===== src/rtl/modulo_oposto_serial_pkg.sv =====
`timescale 1ns/1ps
// Shared arithmetic definitions for the serial negation datapath.
// Holds the FSM encoding, default operand width and counter sizing.
package modulo_oposto_serial_pkg;

  localparam int LARGURA_PADRAO = 8;

  typedef enum logic [1:0] {
    OCIOSO  = 2'd0,
    CALCULA = 2'd1,
    CONCLUI = 2'd2
  } estado_t;

  function automatic int largura_contador(input int largura);
    return $clog2(largura + 1);
  endfunction

  localparam int CNT_W = largura_contador(LARGURA_PADRAO);

endpackage


===== src/rtl/modulo_oposto_serial_if.sv =====
`timescale 1ns/1ps
// Operand/result bus of the serial negation unit: start/entrada in, status and result out.
// The bus has no backpressure; start is only taken while pronto is high.
interface modulo_oposto_serial_if
  import modulo_oposto_serial_pkg::*;
#(
  parameter int LARGURA = LARGURA_PADRAO
);
  logic               start;
  logic [LARGURA:0]   entrada;
  logic               pronto;
  logic               ocupado;
  logic               valido;
  logic [LARGURA-1:0] saida;
  logic               erro;

  modport master (
    output start, entrada,
    input  pronto, ocupado, valido, saida, erro
  );

  modport slave (
    input  start, entrada,
    output pronto, ocupado, valido, saida, erro
  );
endinterface


===== src/rtl/modulo_oposto_serial_negador.sv =====
`timescale 1ns/1ps
// Bit-serial two's-complement negation, LSB first: copy bits up to and including the first 1, invert the rest.
// Zero latency on bit_out; the seen-one flag updates on each enabled cycle; no backpressure.
module negador_bit_serial (
  input  logic clk,
  input  logic rst_n,
  input  logic limpa,
  input  logic habilita,
  input  logic bit_in,
  output logic bit_out
);

  logic visto_um;

  assign bit_out = visto_um ? ~bit_in : bit_in;

  always_ff @(posedge clk or negedge rst_n) begin
    if (!rst_n) begin
      visto_um <= 1'b0;
    end else if (limpa) begin
      visto_um <= 1'b0;
    end else if (habilita) begin
      visto_um <= visto_um | bit_in;
    end
  end

endmodule


===== src/rtl/modulo_oposto_serial.sv =====
`timescale 1ns/1ps
// Serial negation of a (LARGURA+1)-bit signed operand into a LARGURA-bit magnitude plus overflow flag.
// valido in the 10th cycle after accept (LARGURA=8), one op per LARGURA+3 cycles; start ignored unless pronto.
module modulo_oposto_serial
  import modulo_oposto_serial_pkg::*;
#(
  parameter int LARGURA = LARGURA_PADRAO
) (
  input logic                 clk,
  input logic                 rst_n,
  modulo_oposto_serial_if.slave bus
);

  localparam int CW = largura_contador(LARGURA);

  estado_t            estado, estado_prox;
  logic [LARGURA:0]   operando;
  logic [LARGURA:0]   resultado;
  logic [LARGURA:0]   resultado_prox;
  logic [CW-1:0]      contador;
  logic [LARGURA-1:0] saida_q;
  logic               erro_q;
  logic               aceita;
  logic               desloca;
  logic               ultimo;
  logic               bit_neg;

  assign aceita  = (estado == OCIOSO) && bus.start;
  assign desloca = (estado == CALCULA);
  assign ultimo  = desloca && (contador == CW'(LARGURA));

  // Negated bits enter from the MSB side so the LSB lands at bit 0 after LARGURA+1 shifts.
  assign resultado_prox = {bit_neg, resultado[LARGURA:1]};

  negador_bit_serial u_negador (
    .clk      (clk),
    .rst_n    (rst_n),
    .limpa    (aceita),
    .habilita (desloca),
    .bit_in   (operando[0]),
    .bit_out  (bit_neg)
  );

  always_ff @(posedge clk or negedge rst_n) begin
    if (!rst_n) begin
      estado <= OCIOSO;
    end else begin
      estado <= estado_prox;
    end
  end

  always_comb begin
    estado_prox = estado;
    unique case (estado)
      OCIOSO:  if (bus.start) estado_prox = CALCULA;
      CALCULA: if (ultimo)    estado_prox = CONCLUI;
      CONCLUI:                estado_prox = OCIOSO;
      default:                estado_prox = OCIOSO;
    endcase
  end

  always_ff @(posedge clk or negedge rst_n) begin
    if (!rst_n) begin
      operando  <= '0;
      resultado <= '0;
      contador  <= '0;
    end else if (aceita) begin
      operando  <= bus.entrada;
      resultado <= '0;
      contador  <= '0;
    end else if (desloca) begin
      operando  <= operando >> 1;
      resultado <= resultado_prox;
      contador  <= contador + CW'(1);
    end
  end

  // The final bit is folded in on the way into the output register, so saida is fresh exactly in CONCLUI.
  always_ff @(posedge clk or negedge rst_n) begin
    if (!rst_n) begin
      saida_q <= '0;
      erro_q  <= 1'b0;
    end else if (ultimo) begin
      saida_q <= resultado_prox[LARGURA-1:0];
      erro_q  <= resultado_prox[LARGURA];
    end
  end

  assign bus.pronto  = (estado == OCIOSO);
  assign bus.ocupado = (estado == CALCULA);
  assign bus.valido  = (estado == CONCLUI);
  assign bus.saida   = saida_q;
  assign bus.erro    = erro_q;

endmodule


===== src/flat_wrapper.sv =====
// flat-port wrapper written by rule: the top's interface ports become plain ports
module modulo_oposto_serial_flat import modulo_oposto_serial_pkg::*;
#(
  parameter int LARGURA = LARGURA_PADRAO
)
  (clk, rst_n, bus_start, bus_entrada, bus_pronto, bus_ocupado, bus_valido, bus_saida, bus_erro);
  modulo_oposto_serial_if #(.LARGURA(LARGURA)) bus_i ();
  input logic clk;
  input logic rst_n;
  input wire logic [$bits(bus_i.start)-1:0] bus_start;
  input wire logic [$bits(bus_i.entrada)-1:0] bus_entrada;
  output wire logic [$bits(bus_i.pronto)-1:0] bus_pronto;
  output wire logic [$bits(bus_i.ocupado)-1:0] bus_ocupado;
  output wire logic [$bits(bus_i.valido)-1:0] bus_valido;
  output wire logic [$bits(bus_i.saida)-1:0] bus_saida;
  output wire logic [$bits(bus_i.erro)-1:0] bus_erro;
  assign bus_i.start = bus_start;
  assign bus_i.entrada = bus_entrada;
  assign bus_pronto = bus_i.pronto;
  assign bus_ocupado = bus_i.ocupado;
  assign bus_valido = bus_i.valido;
  assign bus_saida = bus_i.saida;
  assign bus_erro = bus_i.erro;
  modulo_oposto_serial #(.LARGURA(LARGURA)) u_core (.clk(clk), .rst_n(rst_n), .bus(bus_i));
endmodule

===== config.mk =====
export PLATFORM = ihp-sg13g2
export DESIGN_NAME = modulo_oposto_serial_flat
export DESIGN_NICKNAME = d
export VERILOG_FILES = /design/src/rtl/modulo_oposto_serial_pkg.sv /design/src/rtl/modulo_oposto_serial_if.sv /design/src/rtl/modulo_oposto_serial_negador.sv /design/src/rtl/modulo_oposto_serial.sv /design/src/flat_wrapper.sv
export SDC_FILE = /design/constraint.sdc
export NUM_CORES = 1
export LEC_CHECK = 0
export BUFFER_PORTS_ARGS = -buffer_cell sg13g2_buf_2
export CORE_MARGIN = 17
export CORE_UTILIZATION = 61
export CTS_BUF_LIST = sg13g2_buf_2 sg13g2_buf_4 sg13g2_buf_8
export CTS_CLUSTER_SIZE = 8
export DETAILED_ROUTE_END_ITERATION = 12
export PLACE_DENSITY = 0.88
export SLEW_MARGIN = 20
export SYNTH_ARGS = -nofsm -noshare
export SYNTH_HDL_FRONTEND = slang
export SYNTH_SLANG_ARGS = --single-unit

===== constraint.sdc =====
create_clock -name clk -period 1.6 [get_ports clk]
set_input_delay 0.24 -clock clk [delete_from_list [all_inputs] [get_ports clk]]
set_output_delay 0.24 -clock clk [all_outputs]
set_load 0.01 [all_outputs]

==> results of run 1 <==
sequential cells by signal, summed over array words and instances, names as in the netlist:
name,cells
u_core.resultado,8
u_core.operando,9
u_core.u_negador.visto_um,1
u_core.estado,2
u_core.bus.saida,8
u_core.bus.erro,1
u_core.contador,4
cells in the mapped netlist:
master | count | area [µm²]
sg13g2_and2_1 | 2 | 18.1
sg13g2_inv_4 | 1 | 10.9
sg13g2_inv_1 | 10 | 54.4
sg13g2_mux2_2 | 1 | 20.0
sg13g2_mux2_1 | 18 | 327
sg13g2_nand3_1 | 13 | 118
sg13g2_dfrbpq_1 | 33 | 1620
sg13g2_a22oi_1 | 2 | 21.7
sg13g2_buf_1 | 2 | 14.5
sg13g2_nor2_1 | 3 | 21.8
sg13g2_nor4_2 | 1 | 21.8
sg13g2_nand2_2 | 1 | 10.9
sg13g2_buf_8 | 3 | 70.8
sg13g2_o21ai_1 | 14 | 127
sg13g2_nand4_1 | 1 | 10.9
sg13g2_nand2b_2 | 1 | 14.5
sg13g2_buf_2 | 3 | 27.2
sg13g2_nand2_1 | 6 | 43.5
sg13g2_xor2_1 | 2 | 29.0
sg13g2_a21oi_1 | 4 | 36.3
sg13g2_nor2b_1 | 1 | 9.07
sg13g2_nor2_2 | 1 | 10.9
tightest hold or removal path, cell delays in order:
cell	delay [ns]
sg13g2_buf_2	0.06
sg13g2_nand2_1	0.03
sg13g2_o21ai_1	0.04
per-layer routing:
layer,track usage,up-vias
Metal4,0.00150,0
Metal2,0.170,446
Metal5,0,-
Metal3,0.0939,30
Metal1,-,525
stage by stage:
step	util	hold slack (ns)	cell area (µm²)	instances
3_5_place_dp	0.714	0.287	2820	150
2_1_floorplan	-	0.266	2630	123
6_report	0.744	0.174	2940	166
4_1_cts	0.744	0.170	2940	166
5_1_grt	0.744	0.151	2940	166
3_3_place_gp	0.714	0.279	2820	150
how the worst max path moves through the flow:
stage,from,end,cells past startpoint,slack [ns]
after floorplan,u_core.estado[1],u_core.operando[6],5,0.78
after global placement,u_core.estado[1],u_core.resultado[1],6,0.55
after detailed placement,u_core.estado[1],u_core.resultado[1],6,0.48
after CTS,u_core.estado[1],u_core.resultado[4],6,0.47
after global routing,u_core.estado[1],u_core.resultado[4],6,0.37
final,u_core.estado[1],u_core.resultado[4],6,0.44
cells by family after synthesis:
logic type      after synthesis
flops                        33
xor+xnor                      2
mux                          19
buf+inv                      19
compound gates               20
simple gates                 30
where the power goes:
group	internal [W]	total [W]	switching, W
Combinational	0.000365	0.000714	0.000349
Sequential	0.00161	0.00177	0.000157
Clock	0.000123	0.000308	0.000184
Total	0.00210	0.00279	0.000691
cell type report:
| type | instances | area, µm² | area share |
|---|---|---|---|
| Sequential cell | 33 | 1620 | 0.550 |
| Timing Repair Buffer | 35 | 296 | 0.101 |
| Clock inverter | 7 | 38.1 | 0.0130 |
| Inverter | 11 | 65.3 | 0.0222 |
| Multi-Input combinational cell | 71 | 840 | 0.286 |
| Clock buffer | 9 | 81.6 | 0.0278 |
==> results.txt, run 1 <==
The max-slew headroom at the worst pin is 0.910. Leaving out fill and tap cells, the most frequent cell in the layout is sg13g2_dfrbpq_1. The number of buffer and inverter stages on the critical path is 3. The standby leakage power is 83.4 nW. The worst-skew pair later-pin latency came out at 0.23 ns.

The global-route wire length before repair is 6.53 mm. The max-capacitance violation count came out at 0. The count of vias placed by the detailed router came out at 1001.

IR analysis of the VDD net gives a maximum drop of 7.74 mV. The total track usage came out at 0.0638. The setup slack on the worst flop-to-flop path came out at 0.44 ns. After detailed routing, the Metal4 layer carries 170 µm of wire. The average wire length per cell after detail routing is 23.7 µm. In this run the remaining antenna-violating nets after routing total 0. By area, the combinational part of the netlist is dominated by multiplexers.

The area share of xor/xnor cells in the synthesized design came out at 0.0110. In this run the vertical extent of the chip is 99.7 µm. The worst hold path endpoint is u_core.operando[3].

The maximum clock path buffer count came out at 2. The root buffer cell chosen for the clock tree is sg13g2_buf_2. The H-tree depth came out at 3. Clock skew on the completed layout was measured at 0.00419 ns. Based on the critical path, the design can be clocked at up to 862 MHz. The startpoint identified for the worst register-to-register timing path is u_core.estado[1].

The slowest stage of the critical path is the sg13g2_dfrbpq_1 cell. The final net count came out at 173. The average via count per standard cell came out at 6.03. The synthesized netlist cell count is 123. The number of buffers added by the clock tree synthesis step came out at 9. For this design the top-level I/O count stands at 24.

The portion of synthesized area spent on multiplexers is 0.132. The number of antenna repair diodes came out at 0. The sum of routed wire length over all layers is 3.93 mm. The run finished with clean final reports. The synthesized-area fraction occupied by and/or/nand/nor cells is 0.106. The layout overhead on the synthesized area came out at 11.5%. Leaving out fill and tap cells, the most frequent cells in the layout are 33 x sg13g2_dfrbpq_1, 32 x sg13g2_buf_2, 18 x sg13g2_mux2_1, 17 x sg13g2_inv_1, 14 x sg13g2_o21ai_1. The share of final-layout standard cells stronger than drive strength 1 is 0.229.

The total area inside the core boundary comes to 3950 µm². In this run the most critical hold path is launched from bus_entrada[3]. The pre-CTS worst setup slack came out at 0.477 ns. STA classifies the critical path startpoint as a register. After clock tree synthesis, the flow added hold-fix buffers numbering 0. The count of endpoints failing setup in the final report came out at 0. The number of max-fanout violations in the final report came out at 0. For this run, the number of Yosys warnings is 1. The final estimated routing congestion in global placement is 0.490. The worst reg2reg path depth came out at 6. The number of antenna violations at the first check in global routing was 0. The setup slack of the critical path after layout is 0.440 ns. The average footprint of a synthesized cell is 21.4 µm².

Clock-pin slew was measured on the worst setup and hold paths at 0.05 ns. The total die area is 9940 µm². The count of instances resized after the clock tree is built is 0. The pre-antenna-repair detailed-routing pass consisted of 4 iterations. Overall power consumption after layout is estimated at 0.00279 W. The dominant delay contributor by cell family on the critical path is buffers and inverters. The number of synthesized register bits is 33. The worst hold path cell count is 3.

Setup repair after global routing left no endpoint under its margin. The placed wire-length estimate after detailed placement came out at 2.98 mm. Counting stages on the worst path, the most repeated cell is sg13g2_buf_1. TritonCTS built the clock tree. The worst setup path is captured at a register.

The maximum number of pins on one net before global-route repair came out at 9. The post-synth net total is 135. The required time of the critical path is 1.70 ns. The Metal3 wire length came out at 1.68 mm. The effective utilization at floorplan came out at 0.667.

The worst setup path is of the reg2reg kind. The number of DRC markers after the initial detailed-route iteration is 123. For this run, design rule violations remaining after detail routing come to 0. The number of different library cells in the post-synthesis netlist is 22.

On the worst path, the slowest cell contributes a delay of 0.21 ns. The biggest fanout along the worst timing path came out at 8. The via count of the first global-routing pass is 1057. The number of buffers added on ports is 23. The number of tapcells came out at 0.

At the pin with the least slew margin, the transition time is 0.226 ns. The highest layer touched by signal routing is Metal4. The clock sink count is 33. Data arrives at the worst endpoint at 1.26 ns. In this run the critical register-to-register path is captured at u_core.resultado[4]. Walking the worst path, the cells encountered are nand2b_2, buf_1, buf_1, buf_1, nand3_1, o21ai_1. The final worst-path cycle share is 0.725.

The setup fix buffers added after clock tree synthesis came out at 0. The area fraction in compound gates after synthesis came to 0.0702. The proportion of synthesized chip area in sequential cells came out at 0.614.

The horizontal die dimension came out at 99.7 µm. The kind of path behind the tightest hold check is in2reg. The final count of pins violating max slew is 0. Dividing total power by cell area gives a power density of 951 nW/µm². The time the worst path needs with I/O delays and setup is 1.16 ns. The synthesized area is 2630 µm². The setup TNS is 0 ns.

In the final routing, the length of wire on Metal2 measures 2.07 mm. The total of fill cells in the finished design came out at 156. The number of cell rows is 16. The overflow left after global routing is 0. The total count of hold-check failures in the final report came to 0.
No activity file was read; power rests on OpenSTA's default activity.
==> inputs of run 2 (changes only) <==
--- a/config.mk
+++ b/config.mk
@@ -7,11 +7,11 @@
 export LEC_CHECK = 0
 export BUFFER_PORTS_ARGS = -buffer_cell sg13g2_buf_2
 export CORE_MARGIN = 17
-export CORE_UTILIZATION = 61
+export CORE_UTILIZATION = 51
 export CTS_BUF_LIST = sg13g2_buf_2 sg13g2_buf_4 sg13g2_buf_8
 export CTS_CLUSTER_SIZE = 8
 export DETAILED_ROUTE_END_ITERATION = 12
-export PLACE_DENSITY = 0.88
+export PLACE_DENSITY = 0.78
 export SLEW_MARGIN = 20
 export SYNTH_ARGS = -nofsm -noshare
 export SYNTH_HDL_FRONTEND = slang
==> constraint.sdc (replaced) <==
create_clock -name clk -period 1.02 [get_ports clk]
set_input_delay 0.153 -clock clk [delete_from_list [all_inputs] [get_ports clk]]
set_output_delay 0.153 -clock clk [all_outputs]
set_load 0.01 [all_outputs]
==> results.txt, run 2 (same netlist as run 1, synthesis figures left out) <==
The run finished with clean final reports. The detailed-router iteration count before antenna repair came out at 4 (unchanged). The final worst-path cycle share is 0.936 (+0.211). The H-tree depth came to 3 (unchanged). The worst-case vdd ir drop is 11.5 mV (+49%). The setup fix buffers added after clock tree synthesis is 0 (unchanged). The horizontal die dimension came to 106 µm (+6.2%). By startpoint and endpoint, the worst setup path is classified as reg2reg. The number of buffer and inverter stages on the critical path is 1 (-2). The share of total power consumed by net switching is 0.243 (-0.00458).

The final worst clock skew came out at 0.00354 ns (-0.000646 ns). The switching power summed over all nets is 0.00112 W (+62%). The final instance area is 3040 µm² (+3.3%). The global-route Metal3 utilization came to 0.0831 (-0.0108). The number of antenna repair diodes came out at 0 (unchanged). The register with the most flip-flops in the final layout is u_core.operando. The die height came out at 106 µm (+6.2%).

The total track usage came out at 0.0574 (-0.00641). The placed wire-length estimate after detailed placement came out at 3.02 mm (+1.3%). The Metal3 wire length came out at 1.75 mm (+3.6%). The total die area came out at 11200 µm² (+13%). The number of antenna violations at the first check in global routing came to 0 (unchanged). The maximum clock path buffer count came out at 2 (unchanged). The effective utilization at floorplan is 0.541 (-0.126). The maximum number of pins on one net before global-route repair was 9 (unchanged). The flip-flop count of the largest register, all copies and words added is 9 (unchanged). The max-capacitance violation count came out at 0 (unchanged). The Metal4 layer usage reported by global route is 0 (-0.00150).

The average wire length per cell after detail routing came out at 23.8 µm (+0.73%). The areal power density over the cells came out at 1520 nW/µm² (+60%). The number of DRC markers after the initial detailed-route iteration is 47 (-62%). The count of endpoints failing setup in the final report is 0 (unchanged). The total cell area at the placement stage came to 2860 µm² (+1.6%).

The post-route Metal2 wirelength came out at 2.28 mm (+10%). The standard cell with the maximum stage delay on the critical path is sg13g2_dfrbpq_1. The final count of pins violating max slew came out at 0 (unchanged). The tree is rooted in a sg13g2_buf_4. The number of max-fanout violations in the final report is 0 (unchanged). The layout overhead on the synthesized area came out at 15.2%. The standby leakage power came out at 133 nW (+60%). The Metal2 routing resource usage after global routing came out at 0.155 (-0.0143). The total count of hold-check failures in the final report came to 0 (unchanged).

The number of cell rows is 18 (+2). The maximum clock rate is 1050 MHz (+21%). Leaving out fill and tap cells, the most frequent cells in the layout are 32 x sg13g2_dfrbpq_1, 25 x sg13g2_buf_2, 18 x sg13g2_mux2_1, 17 x sg13g2_inv_1. The clock sink count is 33 (unchanged).

Grouping stages by cell kind, the critical path spends the most delay in simple AND/OR/NAND/NOR gates. The TritonCTS clock tree is done. The busiest layer in global routing is Metal2. The via count of the first global-routing pass is 1059 (+0.19%). The tightest min-delay check is of the in2reg type. The number of buffers added by the clock tree synthesis step is 9 (unchanged).

The worst-skew pair later-pin latency came out at 0.22 ns (about the same). The final core area utilization came out at 0.624 (-0.120). The count of pins on the block boundary is 24 (unchanged). The clock power share is 0.143 (+0.033). The biggest fanout along the worst timing path came out at 8 (unchanged).

The post-detailed-route count of antenna-violating nets is 0 (unchanged). The required time of the critical path is 1.12 ns (-0.58 ns). The maximum cell stage delay along the critical path came out at 0.22 ns (about the same). The pre-CTS worst setup slack came to 0.0811 ns (-0.396 ns). The count of vias placed by the detailed router came out at 997 (-0.40%). The clock slew seen by the registers of the worst setup and hold paths is 0.04 ns (about the same). The Metal4 wirelength from detailed routing is 49 µm (-71%). The max-slew headroom at the worst pin is 0.909 (-0.00128). The worst setup path is captured at a register. Setup repair after global routing left no endpoint under its margin. The setup TNS is 0 ns (unchanged).

The endpoint arrival time on the critical path is 1.05 ns (-0.21 ns). The internal power consumption came out at 0.00349 W (+66%). The share of total power in sequential cells came to 0.603 (-0.031).

The combinational cell fraction of total power is 0.254 (-0.002). The number of tapcells came to 0 (unchanged). The global-route wire length before repair came out at 6.78 mm (+3.8%).

The share of final-layout standard cells stronger than drive strength 1 is 0.246 (+0.0167). The launching element type of the critical path is a register. The number of buffers added on ports is 23 (unchanged). The post-route worst hold slack came out at 0.104 ns (-0.0700 ns). The overflow left after global routing came out at 0 (unchanged). The remaining design rule violation count came out at 0 (unchanged). The average via count per standard cell came to 5.83 (-3.3%). The sum of routed wire length over all layers is 4.08 mm (+3.8%). The time the worst path needs with I/O delays and setup came out at 0.955 ns (-0.205 ns). The slew of the pin with the lowest slew margin was 0.229 ns (+0.00321 ns).

Traced cell by cell, the critical path runs through nor4_2, nand2_2, buf_2, mux2_1. The final estimated routing congestion in global placement came to 0.501 (+2.1%). Leaving out fill and tap cells, the most frequent cell in the layout is sg13g2_dfrbpq_1. The setup slack of the critical path after layout is 0.0650 ns (-0.375 ns).

The final net count is 178 (+2.9%). The core region area is 4870 µm² (+23%).
-- run 2: cell types whose count changed in the layout (fill, tap and decap cells not counted) --
cell,previous run,this run
sg13g2_buf_4,0,10
sg13g2_buf_2,32,25
sg13g2_dfrbpq_2,0,1
sg13g2_dfrbpq_1,33,32
sg13g2_buf_1,12,14
-- run 2: timing repair --
action | 4_1_cts | 5_1_grt
gates resized for setup | 0 | 2
hold buffers | 0 | 0
endpoints found under the setup margin | 0 | 1
-- run 2: final cells by class --
cell class	count	area [µm²]
fillers	241	1830
repair buffers	40	343
multi-input cells	71	840
clock buffers	9	131
inverters	11	65.3
flip-flops and latches	33	1620
clock inverters	7	38.1
-- run 2: power groups by stage --
stage                     Sequential, W  Combinational (W)  Clock [W]
final                           0.00278            0.00117   0.000660
after global routing            0.00283            0.00131   0.000741
after CTS                       0.00278            0.00118   0.000681
after detailed placement        0.00280            0.00117          0
after global placement          0.00277            0.00113          0
after floorplan                 0.00277           0.000844          0
-- run 2: worst paths after layout --
path	from	cells after the start	slack (ns)	end
min in group asynchronous	rst_n	1	0.17	u_core.contador[0]
setup / recovery	u_core.contador[1]	4	0.06	u_core.bus.saida[4]
setup reg to reg	u_core.contador[1]	4	0.06	u_core.bus.saida[4]
hold reg to reg	u_core.resultado[1]	2	0.29	u_core.resultado[1]
max in group asynchronous	rst_n	2	0.55	u_core.bus.saida[7]
hold / removal	bus_entrada[3]	3	0.10	u_core.operando[3]
-- run 2: layer usage --
metal   vias to the layer above  part of all wire
Metal4                        0             0.012
Metal3                       14              0.43
Metal5                        -                 0
Metal2                      446              0.56
Metal1                      537                 -
-- run 2: stage by stage --
step                      std cells  power, W
after detailed placement        155   0.00397
after global placement          155   0.00390
after floorplan                 123   0.00361
after global routing            171   0.00489
after CTS                       171   0.00465
final                           171   0.00461
-- run 2: tightest hold or removal path: stages --
cell and delay (ns):
sg13g2_buf_2 0.06, sg13g2_nand2_1 0.03, sg13g2_o21ai_1 0.04
==> inputs of run 3 (changes only) <==
--- a/config.mk
+++ b/config.mk
@@ -5,13 +5,15 @@
 export SDC_FILE = /design/constraint.sdc
 export NUM_CORES = 1
 export LEC_CHECK = 0
+export ABC_AREA = 1
 export BUFFER_PORTS_ARGS = -buffer_cell sg13g2_buf_2
+export CORE_ASPECT_RATIO = 1.4
 export CORE_MARGIN = 17
-export CORE_UTILIZATION = 51
+export CORE_UTILIZATION = 52
 export CTS_BUF_LIST = sg13g2_buf_2 sg13g2_buf_4 sg13g2_buf_8
 export CTS_CLUSTER_SIZE = 8
 export DETAILED_ROUTE_END_ITERATION = 12
-export PLACE_DENSITY = 0.78
+export PLACE_DENSITY = 0.79
 export SLEW_MARGIN = 20
 export SYNTH_ARGS = -nofsm -noshare
 export SYNTH_HDL_FRONTEND = slang
==> results.txt, run 3 <==
The flow ran to the end, and the final reports show no timing, DRC or antenna violations. The time the worst path needs with I/O delays and setup is 0.970 ns (+0.0147 ns). The clock tree root driver cell is sg13g2_buf_4. After synthesis, the most frequently instantiated cells are 67 x sg13g2_nand2_1, 33 x sg13g2_dfrbpq_1, 18 x sg13g2_inv_1. The critical path goes through inv_1, nor2_2, buf_8, buf_8, buf_2.

The final worst clock skew came out at 0.00517 ns (+0.00163 ns). The type of destination of the critical path is a primary output. The post-detailed-route count of antenna-violating nets is 0 (unchanged). The average wire length per cell after detail routing is 20.6 µm (-14%). The clock slew seen by the registers of the worst setup and hold paths came out at 0.04 ns (about the same). The Metal4 wirelength from detailed routing came out at 202 µm (+310%). The pre-CTS worst setup slack is 0.0661 ns (-0.0149 ns). The total track usage is 0.0631 (+0.00564). The count of pins on the block boundary came out at 24 (unchanged). The max-slew headroom at the worst pin came to 0.910 (+0.00129).

The largest register by flop count is u_core.operando. The H-tree depth is 3 (unchanged). The maximum cell stage delay along the critical path was 0.20 ns (-0.02 ns). The overflow left after global routing was 0 (unchanged). The number of buffers added on ports came out at 23 (unchanged). The final worst-path cycle share was 0.951 (+0.0144). The die height is 121 µm (+15%). The maximum clock path buffer count is 2 (unchanged). The number of cells after detailed placement came out at 213 (+37%). The number of max-fanout violations in the final report came out at 0 (unchanged). The endpoint arrival time on the critical path is 0.82 ns (-0.23 ns).

The startpoint-to-endpoint class of the critical path is reg2out. The setup TNS is 0 ns (unchanged). The top cell types in the final layout, fill and taps aside, are 67 x sg13g2_nand2_1, 31 x sg13g2_dfrbpq_1, 25 x sg13g2_inv_1, 25 x sg13g2_buf_2, 15 x sg13g2_buf_1.

The max-capacitance violation count came out at 0 (unchanged). The horizontal die dimension was 96.4 µm (-9.0%). The count of non-filler cells in the finished layout is 234 (+37%). The flip-flop count of the largest register, all copies and words added is 9 (unchanged). The detailed-router iteration count before antenna repair came out at 4 (unchanged). The number of warnings reported in the yosys synthesis log was 1 (unchanged). The standby leakage power came out at 130 nW (-2.5%).

The maximum number of pins on one net before global-route repair came out at 9 (unchanged). The synthesized area is 2830 µm² (+7.5%). The final count of pins violating max slew was 0 (unchanged). The count of endpoints failing setup in the final report came out at 0 (unchanged).

The clock power share came to 0.138 (-0.005). The areal power density over the cells came to 1440 nW/µm² (-5.0%). For this run, the leading register cell type out of synthesis is sg13g2_dfrbpq_1. The post-route Metal2 wirelength came out at 2.65 mm (+16%). The worst-case vdd ir drop is 15.3 mV (+32%).

The core region area came out at 5150 µm² (+5.8%). The setup slack of the critical path after layout is 0.0503 ns (-0.0147 ns). The number of tapcells is 0 (unchanged). The switching power summed over all nets came out at 0.00131 W (+17%).

The remaining design rule violation count is 0 (unchanged). Among the stages of the critical path, the cell type that occurs most often is sg13g2_buf_8. The required time of the critical path was 0.87 ns (-0.25 ns). The total count of hold-check failures in the final report is 0 (unchanged). The slew of the pin with the lowest slew margin was 0.225 ns (-0.00324 ns). After synthesis, the cell types taking the most area are sg13g2_dfrbpq_1 57%, sg13g2_nand2_1 17%, sg13g2_o21ai_1 4.5%, sg13g2_nand3_1 3.8%, sg13g2_inv_1 3.5%. The number of antenna violations at the first check in global routing is 0 (unchanged). The final net count came to 241 (+35%). The biggest fanout along the worst timing path is 8 (unchanged). The synthesized netlist cell count is 180 (+46%). The TritonCTS clock tree is done. The area share of the largest cell type after synthesis is 0.571 (-0.0429).

STA classifies the critical path startpoint as a register. The effective utilization at floorplan is 0.550 (+0.00865). The number of cell rows came to 22 (+4). Leaving out fill and tap cells, the most frequent cell in the layout is sg13g2_nand2_1.

The maximum clock rate came to 1030 MHz (-1.5%). The share of final-layout standard cells stronger than drive strength 1 is 0.201 (-0.0448). The number of antenna repair diodes is 0 (unchanged).

The standard cell with the maximum stage delay on the critical path is sg13g2_dfrbpq_2. The clock sink count came out at 33 (unchanged). The combinational cell fraction of total power is 0.284 (+0.030). The average via count per standard cell is 5.55 (-4.8%). The number of buffers added by the clock tree synthesis step came out at 9 (unchanged). The number of synthesized register bits came out at 33 (unchanged). The count of vias placed by the detailed router came out at 1299 (+30%). The placed wire-length estimate after detailed placement came to 3.66 mm (+21%).

The global-route wire length before repair came out at 7.75 mm (+14%). Grouping stages by cell kind, the critical path spends the most delay in buffers and inverters. The layout overhead on the synthesized area is 17.1%. The share of total power consumed by net switching came out at 0.273 (+0.0304). The final core area utilization came out at 0.644 (+0.0203). The internal power consumption is 0.00348 W (-0.39%). The sum of routed wire length over all layers is 4.82 mm (+18%).

The average footprint of a synthesized cell was 15.7 µm² (-27%). The via count of the first global-routing pass came out at 1253 (+18%). The number of different library cells in the post-synthesis netlist came out at 16 (-27%). The most frequent cell after synthesis is sg13g2_nand2_1. The final estimated routing congestion in global placement is 0.487 (-2.8%). The worst-skew pair later-pin latency is 0.22 ns (about the same).

The share of total power in sequential cells came out at 0.577 (-0.026). The Metal3 wire length is 1.97 mm (+13%). The proportion of synthesized chip area in sequential cells is 0.571 (-0.0429). The number of DRC markers after the initial detailed-route iteration is 102 (+120%).

The post-synth net total was 192 (+42%). Of all cell types, the one taking the most synthesized area is sg13g2_dfrbpq_1. The number of buffer and inverter stages on the critical path is 4 (+3). The total die area came to 11700 µm² (+4.3%). The kind of path behind the tightest hold check is in2reg.
-- run 3: cell families after synthesis --
family,synth area share
flops,0.571
compound gates,0.0545
xor+xnor,0.00512
buf+inv,0.0762
simple gates,0.293
-- run 3: through the flow --
| stage | cell area [µm²] | hold WS (ns) | total power (W) |
|---|---|---|---|
| after floorplan | 2830 | 0.250 | 0.00364 |
| after global placement | 3090 | 0.276 | 0.00398 |
| after detailed placement | 3090 | 0.278 | 0.00406 |
| after CTS | 3290 | 0.0966 | 0.00477 |
| after global routing | 3320 | 0.0870 | 0.00509 |
| final | 3320 | 0.101 | 0.00478 |
-- run 3: repair_timing --
item | 4_1_cts | 5_1_grt
resized for setup | 3 | 2
hold buffers | 0 | 0
endpoints found under the setup margin | 1 | 13
gates cloned | 0 | 0
setup buffers | 2 | 3
pin swaps | 1 | 1
-- run 3: tightest hold or removal path: stages --
cell	delay, ns
sg13g2_buf_2	0.06
sg13g2_nand2_1	0.03
sg13g2_o21ai_1	0.04
-- run 3: layer usage --
metal	GRT usage	share of wire	up-vias
Metal1	-	-	688
Metal2	0.177	0.55	575
Metal3	0.0877	0.41	36
Metal4	0.000876	0.042	0
Metal5	0	0	-
-- run 3: area by class of cell --
type / count / area, µm²
Clock buffer: 9 / 131
Multi-Input combinational cell: 123 / 1000
Sequential cell: 33 / 1620
Inverter: 18 / 98.0
Clock inverter: 7 / 38.1
Fill cell: 278 / 1830
Timing Repair Buffer: 44 / 430
-- run 3: power by group through the flow --
stage          Combinational [W]  Sequential (W)  Clock (W)
2_1_floorplan           0.000888         0.00275          0
3_3_place_gp             0.00122         0.00276          0
4_1_cts                  0.00133         0.00277   0.000672
6_report                 0.00136         0.00276   0.000662
3_5_place_dp             0.00127         0.00279          0
5_1_grt                  0.00153         0.00281   0.000745
-- run 3: final timing paths --
check / startpoint / end / slack, ns / cells after the start
min in group asynchronous: rst_n / u_core.estado[0] / 0.17 / 1
max in group asynchronous: rst_n / u_core.resultado[3] / 0.55 / 2
hold / removal: bus_entrada[8] / u_core.operando[8] / 0.10 / 3
setup / recovery: u_core.estado[0] / bus_ocupado / 0.05 / 5
hold reg to reg: u_core.bus.saida[6] / u_core.bus.saida[6] / 0.29 / 2
setup reg to reg: u_core.estado[0] / u_core.operando[7] / 0.07 / 6
